[config.mk]
export PLATFORM = ihp-sg13g2
export DESIGN_NAME = bluetooth_decoder
export DESIGN_NICKNAME = d
export VERILOG_FILES = /design/src/rtl/bluetooth_pkg.sv /design/src/rtl/bluetooth_line_buffer.sv /design/src/rtl/bluetooth_decoder.sv
export SDC_FILE = /design/constraint.sdc
export NUM_CORES = 1
export LEC_CHECK = 0
export ABC_AREA = 1
export BUFFER_PORTS_ARGS = -buffer_cell sg13g2_buf_2
export CORE_MARGIN = 20
export CORE_UTILIZATION = 64
export CTS_BUF_LIST = sg13g2_buf_4
export CTS_CLUSTER_DIAMETER = 150
export DETAILED_ROUTE_END_ITERATION = 10
export GPL_ROUTABILITY_DRIVEN = 0
export PLACE_DENSITY = 0.95
export RECOVER_POWER = 25
export SYNTH_ARGS = -nofsm -noshare
export SYNTH_HDL_FRONTEND = slang
export SYNTH_SLANG_ARGS = --single-unit
export TNS_END_PERCENT = 5
[constraint.sdc]
create_clock -name clk -period 2.4 [get_ports clk]
set_clock_uncertainty 0.15 [all_clocks]
set_input_delay 0.36 -clock clk [delete_from_list [all_inputs] [get_ports clk]]
set_output_delay 0.36 -clock clk [all_outputs]
set_load 0.01 [all_outputs]
[src/rtl/bluetooth_pkg.sv]
// rtl/bluetooth_pkg.sv - shared ASCII constants, status codes and decoder types
package bluetooth_pkg;

    // Uppercase ASCII letters shared by command encoder and reply decoder
    localparam logic [7:0] ASCII_A = 8'h41, ASCII_B = 8'h42, ASCII_C = 8'h43, ASCII_D = 8'h44;
    localparam logic [7:0] ASCII_E = 8'h45, ASCII_F = 8'h46, ASCII_G = 8'h47, ASCII_H = 8'h48;
    localparam logic [7:0] ASCII_I = 8'h49, ASCII_J = 8'h4A, ASCII_K = 8'h4B, ASCII_L = 8'h4C;
    localparam logic [7:0] ASCII_M = 8'h4D, ASCII_N = 8'h4E, ASCII_O = 8'h4F, ASCII_P = 8'h50;
    localparam logic [7:0] ASCII_Q = 8'h51, ASCII_R = 8'h52, ASCII_S = 8'h53, ASCII_T = 8'h54;
    localparam logic [7:0] ASCII_U = 8'h55, ASCII_V = 8'h56, ASCII_W = 8'h57, ASCII_X = 8'h58;
    localparam logic [7:0] ASCII_Y = 8'h59, ASCII_Z = 8'h5A;

    // Punctuation and line control
    localparam logic [7:0] ASCII_PLUS  = 8'h2B;
    localparam logic [7:0] ASCII_EQUAL = 8'h3D;
    localparam logic [7:0] ASCII_CR    = 8'h0D;
    localparam logic [7:0] ASCII_LF    = 8'h0A;

    // Line buffer geometry: five stored bytes, length saturates one past that
    localparam int         LINE_BYTES   = 5;
    localparam logic [2:0] LEN_OVERSIZE = 3'd6;

    typedef enum logic [1:0] {
        STATUS_NONE    = 2'd0,
        STATUS_OK      = 2'd1,
        STATUS_ERROR   = 2'd2,
        STATUS_TIMEOUT = 2'd3
    } status_e;

    typedef enum logic {
        ST_IDLE    = 1'b0,
        ST_COLLECT = 1'b1
    } state_e;

endpackage

[src/rtl/bluetooth_line_buffer.sv]
// rtl/bluetooth_line_buffer.sv - reply line store with OK/ERROR match and packed payload
module bluetooth_line_buffer
    import bluetooth_pkg::*;
(
    input  logic        clk,
    input  logic        reset,
    input  logic        clear,
    input  logic        push,
    input  logic [7:0]  data,
    output logic [2:0]  len,
    output logic        is_ok,
    output logic        is_error,
    output logic [31:0] payload
);

    logic [7:0] line_q [LINE_BYTES];
    logic [2:0] len_q;

    // Append bytes in arrival order; length keeps counting to the oversize mark
    always_ff @(posedge clk or negedge reset) begin
        if (!reset) begin
            len_q <= '0;
            for (int i = 0; i < LINE_BYTES; i++) line_q[i] <= '0;
        end else if (clear) begin
            len_q <= '0;
            for (int i = 0; i < LINE_BYTES; i++) line_q[i] <= '0;
        end else if (push) begin
            for (int i = 0; i < LINE_BYTES; i++) begin
                if (len_q == 3'(i)) line_q[i] <= data;
            end
            if (len_q != LEN_OVERSIZE) len_q <= len_q + 3'd1;
        end
    end

    // Terminator matches and first-byte-lowest payload, masked to the line length
    always_comb begin
        len      = len_q;
        is_ok    = (len_q == 3'd2) && (line_q[0] == ASCII_O) && (line_q[1] == ASCII_K);
        is_error = (len_q == 3'd5) && (line_q[0] == ASCII_E) && (line_q[1] == ASCII_R) &&
                   (line_q[2] == ASCII_R) && (line_q[3] == ASCII_O) && (line_q[4] == ASCII_R);
        payload  = '0;
        for (int i = 0; i < 4; i++) begin
            if (3'(i) < len_q) payload[8*i +: 8] = line_q[i];
        end
    end

endmodule

[src/rtl/bluetooth_decoder.sv]
// rtl/bluetooth_decoder.sv - parses BLE UART replies into payload, status and timeout
module bluetooth_decoder
    import bluetooth_pkg::*;
#(
    parameter int TIMEOUT_CYCLES = 1_000_000
) (
    input  logic        clk,
    input  logic        reset,
    input  logic [7:0]  rx_byte,
    input  logic        rx_valid,
    input  logic        start,
    input  logic        expect_data,
    output logic [31:0] output_data,
    output logic [2:0]  data_count,
    output logic [1:0]  status,
    output logic        malformed,
    output logic        done
);

    localparam int               CNT_W    = $clog2(TIMEOUT_CYCLES);
    localparam logic [CNT_W-1:0] CNT_LAST = CNT_W'(TIMEOUT_CYCLES - 1);

    state_e           state_q, state_d;
    logic [CNT_W-1:0] idle_cnt;
    logic             expect_q, data_seen;
    status_e          status_q;
    logic [31:0]      data_q;
    logic [2:0]       count_q;
    logic             malformed_q;

    logic             collecting, arm, line_push, line_end, line_clear;
    logic             timeout_hit, accept_data;
    logic [2:0]       line_len;
    logic             line_ok, line_error;
    logic [31:0]      line_payload;

    bluetooth_line_buffer u_line (
        .clk      (clk),
        .reset    (reset),
        .clear    (line_clear),
        .push     (line_push),
        .data     (rx_byte),
        .len      (line_len),
        .is_ok    (line_ok),
        .is_error (line_error),
        .payload  (line_payload)
    );

    // State register
    always_ff @(posedge clk or negedge reset) begin
        if (!reset) state_q <= ST_IDLE;
        else        state_q <= state_d;
    end

    // Arm on start; return to idle on a terminator line or an expired idle window
    always_comb begin
        state_d = state_q;
        unique case (state_q)
            ST_IDLE:    if (start) state_d = ST_COLLECT;
            ST_COLLECT: if ((line_end && (line_ok || line_error)) || timeout_hit) state_d = ST_IDLE;
        endcase
    end

    // Byte classification and per-cycle control decodes
    always_comb begin
        done        = (state_q == ST_IDLE);
        collecting  = (state_q == ST_COLLECT);
        arm         = done && start;
        line_push   = collecting && rx_valid && (rx_byte != ASCII_CR) && (rx_byte != ASCII_LF);
        line_end    = collecting && rx_valid && (rx_byte == ASCII_LF);
        line_clear  = arm || line_end;
        timeout_hit = collecting && !rx_valid && (idle_cnt == CNT_LAST);
        accept_data = expect_q && !data_seen && (line_len != 3'd0) && (line_len <= 3'd4);
    end

    // Idle window counter, restarted by every received byte
    always_ff @(posedge clk or negedge reset) begin
        if (!reset)                          idle_cnt <= '0;
        else if (arm || (collecting && rx_valid)) idle_cnt <= '0;
        else if (collecting)                 idle_cnt <= idle_cnt + CNT_W'(1);
    end

    // Result registers, written only while collecting so they hold after done
    always_ff @(posedge clk or negedge reset) begin
        if (!reset) begin
            expect_q    <= 1'b0;
            data_seen   <= 1'b0;
            status_q    <= STATUS_NONE;
            data_q      <= '0;
            count_q     <= '0;
            malformed_q <= 1'b0;
        end else if (arm) begin
            expect_q    <= expect_data;
            data_seen   <= 1'b0;
            status_q    <= STATUS_NONE;
            data_q      <= '0;
            count_q     <= '0;
            malformed_q <= 1'b0;
        end else if (collecting) begin
            if (timeout_hit) status_q <= STATUS_TIMEOUT;
            if (line_end) begin
                if (line_ok) begin
                    status_q <= STATUS_OK;
                end else if (line_error) begin
                    status_q <= STATUS_ERROR;
                end else if (accept_data) begin
                    data_q    <= line_payload;
                    count_q   <= line_len;
                    data_seen <= 1'b1;
                end else if (line_len != 3'd0) begin
                    malformed_q <= 1'b1;
                end
            end
        end
    end

    assign output_data = data_q;
    assign data_count  = count_q;
    assign status      = status_q;
    assign malformed   = malformed_q;

endmodule

==> results of run 1 <==
==> layer usage <==
layer / share of wire / global-route usage / vias up
Metal2: 0.51 / 0.2376 / 1860
Metal1: - / - / 1986
Metal3: 0.43 / 0.1367 / 184
Metal5: 0.0023 / 0 / -
Metal4: 0.065 / 0.003276 / 2
==> critical path, cell delays in order, from the launching register on <==
cell and delay, ns:
dfrbpq_1 0.20, nor4_1 0.20, nand4_1 0.19, nor4_1 0.16
nand3_1 0.16, nand2_1 0.08, nor2b_1 0.09, nor2_2 0.18
buf_1 0.19, buf_1 0.18, nand2_1 0.10, o21ai_1 0.05
==> state kept, by name, summed over array words and instances, names as in the netlist <==
| signal | flops |
|---|---|
| data_seen | 1 |
| u_line.len | 3 |
| expect_q | 1 |
| status | 2 |
| output_data | 32 |
| malformed | 1 |
| data_count | 3 |
| u_line.line_q | 40 |
| collecting | 1 |
| idle_cnt | 20 |
==> logic make-up (layout without fill, tap and decap cells) <==
group / Yosys count / in the layout
compound gates: 107 / 107
buf+inv: 67 / 169
flops: 104 / 104
simple gates: 237 / 237
==> worst max path at each step <==
stage | startpoint | endpoint | slack, ns
floorplan | rx_byte[6] | u_line.line_q[24] | 0.73
global placement | u_line.line_q[37] | output_data[12] | 0.45
detailed placement | u_line.line_q[37] | output_data[3] | 0.39
CTS | u_line.line_q[37] | output_data[0] | 0.38
global route | u_line.line_q[38] | output_data[0] | 0.20
finish | u_line.line_q[39] | output_data[5] | 0.34
==> per-stage QoR <==
stage / cells / setup WS, ns / util
5_1_grt: 617 / 0.1976 / 0.7461
3_5_place_dp: 592 / 0.3950 / 0.7238
2_1_floorplan: 515 / 0.7265 / -
3_3_place_gp: 592 / 0.4537 / 0.7238
4_1_cts: 617 / 0.3769 / 0.7469
6_report: 617 / 0.3396 / 0.7461
==> Yosys cell counts, types with 4 or more instances <==
cell,n
nand2_1,140
dfrbpq_1,104
o21ai_1,94
inv_1,45
nor2_1,26
nand3_1,18
buf_1,13
nand4_1,10
nor3_1,10
nor4_1,7
a21oi_1,5
inv_2,5
nand3b_1,5
nor2b_1,5
nand2_2,4
==> where the power goes <==
group	internal, mW	switching, mW
Clock	0.269	0.359
Combinational	0.217	0.385
Sequential	2.83	0.190
Total	3.31	0.934
==> final cells by class <==
cell class / instances / area share
sequential: 104 / 0.5430
multi-input combinational: 344 / 0.3137
timing repair buffer: 94 / 0.08238
inverter: 50 / 0.02997
clock buffer: 17 / 0.02630
clock inverter: 8 / 0.004641
==> flow_metrics.py, run 1 <==
metrics = {
    "status": {
        "status": "finished, violations left",
        "violations": "fanout limit",
    },
    "sta": {
        "setup_viol": 0,
        "tns_ns": 0,
        "hold_viol": 0,
        "min_period_ns": 2.060,
        "rsz0062_at_grt": "false",
        "period_share": 0.8585,
        "drv_fanout": 1,
        "slew_violations": 0,
        "tightest_slew_ns": 0.3376,
        "max_freq_mhz": 485.3,
        "worst_hold_slack_ns": 0.08444,
        "maxSlewHeadroom": 0.8654,
    },
    "finish": {
        "syn_to_final_growth_pct": 10.92,
        "multiInputGateArea_um2": 2943,
        "diodes": 0,
        "final_cell_mix": "140 x nand2_1, 104 x dfrbpq_1, 94 x o21ai_1",
        "seqCellArea_um2": 5095,
        "nets": 624,
        "num-fill-cells": 541,
        "fin_area_um2": 9382,
        "drive_gt1_frac": 0.1345,
        "final_common_cell": "nand2_1",
    },
    "floorplanning": {
        "taps": 0,
        "core_um2": 12580,
        "die_h_um": 155.0,
        "rows": 29,
        "ioPinCount": 52,
        "dieArea_um2": 24010,
        "start_util": 0.6726,
        "die_w_um": 155.0,
    },
    "synthesis": {
        "synthMuxAreaShare": 0,
        "synth-xor-area-share": 0,
        "ys_types": 29,
        "yosysTopAreaCellShare": 0.6023,
        "synthSimpleGateAreaFrac": 0.2302,
        "synth-compound-area-share": 0.1182,
        "synth_ff_type": "dfrbpq_1",
        "synthTopCellsByArea": "dfrbpq_1 60%, nand2_1 12%, o21ai_1 10%, inv_1 2.9%, nor2_1 2.2%",
        "yosysSeqAreaShare": 0.6023,
        "synth_comb_area_leader": "simple AND/OR/NAND/NOR gates",
        "syn_avg_cell_area_um2": 16.42,
        "yosys_warnings": 1,
        "synthCells": 515,
        "synth_top_cell_by_area": "dfrbpq_1",
        "syn_area_um2": 8459,
        "syn_nets": 528,
        "synth_seq_cells": 104,
    },
    "global_routing": {
        "grt_pass1_vias": 3940,
        "grt_start_max_net_pins": 17,
        "antenna_found_initial": 0,
        "grt.total_usage": 0.09120,
        "grt_pass1_wl_um": 24750,
        "overflow": 0,
    },
    "placed_design": {
        "dp_hpwl_um": 12130,
        "port_buffers": 51,
        "place_area_um2": 9103,
    },
    "job": {
        "drv_cap": 0,
    },
    "power_and_ir_drop": {
        "peakVddDrop_uv": 6199,
        "p_leak_nw": 253.0,
        "power.total_mw": 4.248,
        "power_density_nw_per_um2": 452.7,
    },
    "worst_setup_path": {
        "cp-start-kind": "flip-flop",
        "crit_path_end_kind": "flip-flop",
        "crit_required_ns": 2.42,
        "crit_type": "reg -> reg",
        "critical_path.reg2reg.startpoint": "u_line.line_q[39]",
        "crit_fanout": 7,
        "worstReg2RegEnd": "output_data[5]",
        "crit_arrival_ns": 2.08,
        "reg2reg_depth": 11,
        "ff2ff_setup_slack_ns": 0.34,
    },
    "clock_network": {
        "cts_root_buffer": "buf_4",
        "path_clk_slew_ns": 0.05,
        "cts_sinks": 104,
        "cts_buffers": 17,
        "htree_levels": 4,
        "clockBufferDepth": 2,
        "cts_tree": "built",
        "hold_buffers": 0,
        "post_cts_resized": 0,
        "postCtsSetupBuffers": 0,
        "clk_latency_ns": 0.30,
    },
    "detailed_routing": {
        "metal3_length_um": 6693,
        "postRouteAntennaNets": 0,
        "routed-wl-metal4_um": 1026,
        "drt-metal2-wl_um": 7984,
        "via_per_inst": 6.535,
        "wl_um": 15740,
        "wire_per_inst_um": 25.51,
        "firstDrtPassIters": 4,
        "drt-initial-drc-count": 325,
        "vias": 4032,
        "drc": 0,
    },
    "min_path": {
        "hp-class": "in -> reg",
        "hp-start": "expect_data",
        "hold_depth": 3,
        "hold_path_end": "expect_q",
    },
}
No activity file was read; power rests on OpenSTA's default activity.
==> run 2, diff against run 1 <==
==> constraint.sdc (replaced) <==
create_clock -name clk -period 2.4 [get_ports clk]
set_clock_uncertainty 0.15 [all_clocks]
set_input_delay 0.48 -clock clk [delete_from_list [all_inputs] [get_ports clk]]
set_output_delay 0.48 -clock clk [all_outputs]
set_load 0.01 [all_outputs]
==> flow_metrics.py, run 2 (synthesis results as in run 1) <==
metrics = {
    "detailed_routing": {
        "drc": 0,
        "wire_per_inst_um": 25.35,
        "via_per_inst": 6.477,
        "postRouteAntennaNets": 0,
        "wl_um": 15610,
        "drt-initial-drc-count": 272,
        "firstDrtPassIters": 5,
        "vias": 3990,
    },
    "sta": {
        "period_share": 0.8344,
        "drv_fanout": 1,
        "worst_hold_slack_ns": 0.1412,
        "maxSlewHeadroom": 0.8674,
        "hold_viol": 0,
        "min_period_ns": 2.003,
        "max_freq_mhz": 499.4,
        "setup_viol": 0,
        "slew_violations": 0,
        "tns_ns": 0,
        "rsz0062_at_grt": "false",
        "tightest_slew_ns": 0.3326,
    },
    "clock_network": {
        "clk_latency_ns": 0.29,
        "htree_levels": 4,
        "cts_tree": "built",
        "hold_buffers": 0,
        "cts_buffers": 17,
        "cts_root_buffer": "buf_4",
        "clockBufferDepth": 2,
        "post_cts_resized": 0,
        "cts_sinks": 104,
        "path_clk_slew_ns": 0.05,
        "postCtsSetupBuffers": 0,
    },
    "floorplanning": {
        "start_util": 0.6726,
        "taps": 0,
        "die_w_um": 155.0,
        "dieArea_um2": 24010,
        "rows": 29,
        "die_h_um": 155.0,
        "core_um2": 12580,
        "ioPinCount": 52,
    },
    "worst_setup_path": {
        "crit_chain": "buf_2 > inv_1 > nor2_1 > nor2b_1 > inv_2 > nor3_1 > a21oi_2 > nor2b_1 > inv_1 > a21oi_2 > o21ai_1 > buf_1 > o21ai_1",
        "cp-start-kind": "primary input",
        "crit_required_ns": 2.41,
        "crit_path_end_kind": "flip-flop",
        "ff2ff_setup_slack_ns": 0.45,
        "crit_fanout": 8,
        "crit_arrival_ns": 2.01,
        "crit_type": "in -> reg",
        "crit_slowest_cell": "nor2_1",
        "critical_path.max_stage_delay_ns": 0.24,
        "path_delay_family": "simple AND/OR/NAND/NOR gates",
        "cp_num_buf_inv": 5,
    },
    "finish": {
        "final_cell_mix": "140 x nand2_1, 104 x dfrbpq_1, 94 x o21ai_1",
        "diodes": 0,
        "final_common_cell": "nand2_1",
        "final_core_util": 0.7455,
        "drive_gt1_frac": 0.1347,
        "largest_reg_flops": 40,
        "top_register": "u_line.line_q",
        "nets": 623,
        "num-fill-cells": 520,
        "syn_to_final_growth_pct": 10.83,
    },
    "job": {
        "drv_cap": 0,
    },
    "global_routing": {
        "grt_pass1_wl_um": 24800,
        "grt_pass1_vias": 3856,
        "grt_start_max_net_pins": 17,
        "antenna_found_initial": 0,
        "overflow": 0,
        "grt.total_usage": 0.09074,
    },
    "power_and_ir_drop": {
        "p_leak_nw": 258.8,
        "power_density_nw_per_um2": 453.1,
        "peakVddDrop_uv": 6812,
    },
    "placed_design": {
        "dp_hpwl_um": 12210,
        "port_buffers": 51,
    },
    "status": {
        "status": "finished, violations left",
        "violations": "fanout limit",
    },
    "min_path": {
        "hp-class": "reg -> reg",
    },
}
run 2: cell count changes in the layout (fill, tap and decap cells not counted):
cell   previous run  this run
buf_1            44        42
inv_2             5         4
buf_2            50        51
inv_1            53        54
run 2: through the flow:
step / setup WS, ns / power, mW / cells / cell area [um2]
3_3_place_gp: 0.3870 / 3.582 / 591 / 9096
3_5_place_dp: 0.2603 / 3.629 / 591 / 9096
5_1_grt: 0.2539 / 4.408 / 616 / 9375
2_1_floorplan: 0.6065 / 3.398 / 515 / 8459
4_1_cts: 0.5033 / 4.237 / 616 / 9386
6_report: 0.3975 / 4.248 / 616 / 9375
run 2: final timing paths:
path                       cells after the start           endpoint            start
setup reg to reg                              11  u_line.line_q[27]       collecting
hold / removal                                 2    output_data[21]  output_data[21]
setup / recovery                              13  u_line.line_q[27]            start
max in group asynchronous                      4      data_count[2]            reset
min in group asynchronous                      1  u_line.line_q[31]            reset
hold reg to reg                                2    output_data[21]  output_data[21]
run 2: where the power goes:
| group | switching [mW] | internal [mW] |
|---|---|---|
| clock network | 0.358 | 0.269 |
| logic | 0.385 | 0.217 |
| registers | 0.191 | 2.83 |
| total | 0.934 | 3.31 |
run 2: layout make-up:
type                       instances  area, um2  area share
sequential                       104       5095      0.5434
clock buffer                      17      246.8     0.02632
inverter                          50      279.4     0.02980
timing repair buffer              93      767.5     0.08187
multi-input combinational        344       2943      0.3139
clock inverter                     8      43.55    0.004645
run 2: worst min-delay path, delay by kind of cell, from the launching register on:
family             cells  cell delay (ns)
DFF                    1             0.18
and+or+nand+nor        1             0.04
AOI/OAI and AO/OA      1             0.04
run 2: routing by layer:
metal | global-route usage | vias to the layer above | wire, um
Metal1 | - | 1977 | -
Metal2 | 0.2331 | 1822 | 7955
Metal3 | 0.1373 | 182 | 6663
Metal4 | 0.001927 | 9 | 875
Metal5 | 0.002226 | - | 120
==> run 3, diff against run 2 <==
--- a/config.mk
+++ b/config.mk
@@ -5,15 +5,15 @@
 export SDC_FILE = /design/constraint.sdc
 export NUM_CORES = 1
 export LEC_CHECK = 0
-export ABC_AREA = 1
+export ABC_AREA = 0
 export BUFFER_PORTS_ARGS = -buffer_cell sg13g2_buf_2
 export CORE_MARGIN = 20
-export CORE_UTILIZATION = 64
+export CORE_UTILIZATION = 60
 export CTS_BUF_LIST = sg13g2_buf_4
 export CTS_CLUSTER_DIAMETER = 150
 export DETAILED_ROUTE_END_ITERATION = 10
 export GPL_ROUTABILITY_DRIVEN = 0
-export PLACE_DENSITY = 0.95
+export PLACE_DENSITY = 0.91
 export RECOVER_POWER = 25
 export SYNTH_ARGS = -nofsm -noshare
 export SYNTH_HDL_FRONTEND = slang
==> constraint.sdc (replaced) <==
create_clock -name clk -period 2 [get_ports clk]
set_clock_uncertainty 0.15 [all_clocks]
set_input_delay 0.4 -clock clk [delete_from_list [all_inputs] [get_ports clk]]
set_output_delay 0.4 -clock clk [all_outputs]
set_load 0.01 [all_outputs]
==> flow_metrics.py, run 3 <==
metrics = {
    "status": {
        "status": "finished, violations left",
        "violations": "fanout limit",
    },
    "synthesis": {
        "syn_avg_cell_area_um2": 19.34,
        "synth_top_cell_by_area": "dfrbpq_1",
        "synth-xor-area-share": 0.009226,
        "synthCells": 488,
        "synth_ff_type": "dfrbpq_1",
        "synthMuxAreaShare": 0.1480,
        "synth.top_cells.by_count": "104 x dfrbpq_1, 77 x mux2_1, 63 x and2_1",
        "synth_seq_cells": 104,
        "synth-compound-area-share": 0.05034,
        "yosysSeqAreaShare": 0.5397,
        "syn_area_um2": 9440,
        "ys_types": 32,
        "synth_comb_area_leader": "simple AND/OR/NAND/NOR gates",
        "synthTopCellsByArea": "dfrbpq_1 54%, mux2_1 15%, and2_1 6.1%, nor2b_1 2.5%, nor2_1 2.0%",
        "synthSimpleGateAreaFrac": 0.2028,
        "syn_nets": 501,
        "yosysTopAreaCellShare": 0.5397,
        "yosys_warnings": 1,
        "synth_most_common_cell": "dfrbpq_1",
    },
    "detailed_routing": {
        "vias": 3882,
        "drc": 0,
        "routed-wl-metal4_um": 822,
        "drt-initial-drc-count": 225,
        "wl_um": 16750,
        "drt-metal2-wl_um": 8729,
        "wire_per_inst_um": 29.08,
        "firstDrtPassIters": 4,
        "via_per_inst": 6.740,
        "postRouteAntennaNets": 0,
        "metal3_length_um": 7200,
    },
    "sta": {
        "hold_viol": 0,
        "slew_violations": 0,
        "period_share": 0.7961,
        "min_period_ns": 1.592,
        "rsz0062_at_grt": "false",
        "tightest_slew_ns": 0.3466,
        "maxSlewHeadroom": 0.8618,
        "max_freq_mhz": 628.1,
        "setup_slack_ns": 0.4079,
        "setup_viol": 0,
        "tns_ns": 0,
        "drv_fanout": 1,
    },
    "worst_setup_path": {
        "ff2ff_setup_slack_ns": 0.41,
        "crit_type": "in -> reg",
        "crit_chain": "buf_2 > nor4_1 > and2_1 > a21oi_1 > buf_2 > a21oi_1 > buf_2 > mux2_1",
        "crit_required_ns": 2.02,
        "crit_path_end_kind": "flip-flop",
        "critical_path.max_stage_delay_ns": 0.22,
        "path_common_cell": "buf_2",
        "crit_arrival_ns": 1.61,
        "crit_fanout": 8,
        "crit_slowest_cell": "nor4_1",
        "reg2reg_depth": 6,
        "cp-start-kind": "primary input",
    },
    "clock_network": {
        "htree_levels": 4,
        "clockBufferDepth": 2,
        "path_clk_slew_ns": 0.05,
        "cts_tree": "built",
        "cts_sinks": 104,
        "clk_latency_ns": 0.29,
        "cts_buffers": 17,
        "postCtsSetupBuffers": 0,
        "post_cts_resized": 0,
        "cts_root_buffer": "buf_4",
        "hold_buffers": 0,
    },
    "min_path": {
        "hold_depth": 2,
        "hp-class": "in -> reg",
    },
    "finish": {
        "diodes": 0,
        "largest_reg_flops": 40,
        "syn_to_final_growth_pct": 8.245,
        "nets": 583,
        "final_cell_mix": "104 x dfrbpq_1, 77 x mux2_1, 63 x and2_1",
        "top_register": "u_line.line_q",
        "drive_gt1_frac": 0.1424,
        "final_common_cell": "dfrbpq_1",
    },
    "floorplanning": {
        "dieArea_um2": 27370,
        "ioPinCount": 52,
        "start_util": 0.6254,
        "die_h_um": 165.4,
        "die_w_um": 165.4,
        "taps": 0,
        "core_um2": 15100,
        "rows": 32,
    },
    "global_routing": {
        "grt_start_max_net_pins": 17,
        "overflow": 0,
        "grt_pass1_wl_um": 26120,
        "antenna_found_initial": 0,
        "grt.total_usage": 0.08457,
        "grt_pass1_vias": 3942,
    },
    "power_and_ir_drop": {
        "p_int_mw": 4.169,
        "sw_frac_of_total": 0.2005,
        "combPwrFrac": 0.162,
        "pwr-share-clk": 0.145,
        "p_leak_nw": 363.5,
        "p_seq_frac": 0.693,
        "peakVddDrop_uv": 10150,
        "p_switching_mw": 1.046,
        "power_density_nw_per_um2": 510.4,
    },
    "placed_design": {
        "dpl_worst_slack_ns": 0.1314,
        "port_buffers": 51,
        "dp_hpwl_um": 12890,
    },
    "job": {
        "drv_cap": 0,
    },
}
[run 3: changes by cell type in the layout (fill, tap and decap cells not counted), sizes merged, moves of 5 or more]
cell   previous run  this run
a21o              2        13
buf             110       118
nand2           144        24
nor3             12         6
and4              0         5
a21oi             7        12
inv              58        20
and2              1        63
o21ai            94        17
nor2b             5        26
mux2              0        77
[run 3: power by group through the flow]
stage	clock [mW]	sequential (mW)	combinational, mW
after floorplan	0	3.55	0.674
after global placement	0	3.63	0.780
after detailed placement	0	3.65	0.826
after CTS	0.766	3.61	0.838
after global routing	0.837	3.65	0.907
final	0.754	3.62	0.845
[run 3: kinds of logic after synthesis]
logic type / count (synthesis)
AND/OR/NAND/NOR: 205
flip-flops: 104
multiplexers: 77
buffers and inverters: 50
AO/OA/AOI/OAI: 46
XOR/XNOR: 6
[run 3: worst paths after layout]
kind,from,endpoint
max reg2reg,u_line.len[0],status[0]
min reg2reg,idle_cnt[1],idle_cnt[1]
min in group asynchronous,reset,output_data[5]
max,rx_byte[6],u_line.line_q[37]
max in group asynchronous,reset,idle_cnt[4]
min,expect_data,expect_q
[run 3: area by class of cell]
type | instances | area (um2)
inverters | 12 | 65.32
flip-flops and latches | 104 | 5095
clock inverters | 8 | 43.55
fillers | 698 | 4877
multi-input cells | 334 | 3874
clock buffers | 17 | 246.8
repair buffers | 101 | 894.5
[run 3: per-stage QoR]
step	hold slack, ns	util	instances	total power [mW]	cell area (um2)
CTS	0.1441	0.6773	576	5.218	10220
finish	0.1601	0.6769	576	5.215	10220
global route	0.1271	0.6769	576	5.393	10220
global placement	0.1384	0.6581	551	4.407	9934
detailed placement	0.1526	0.6581	551	4.479	9934
floorplan	0.1210	-	488	4.223	9440
[run 3: metal layers]
metal | part of all wire | global-route usage
Metal2 | 0.52 | 0.2137
Metal4 | 0.049 | 0.003534
Metal3 | 0.43 | 0.1308
Metal5 | 0 | 0
[run 3: worst max-delay path, delay by kind of cell]
family,cells,cell delay (ns)
buffers and inverters,3,0.38
multiplexers,1,0.20
AO/OA/AOI/OAI,2,0.22
AND/OR/NAND/NOR,2,0.40
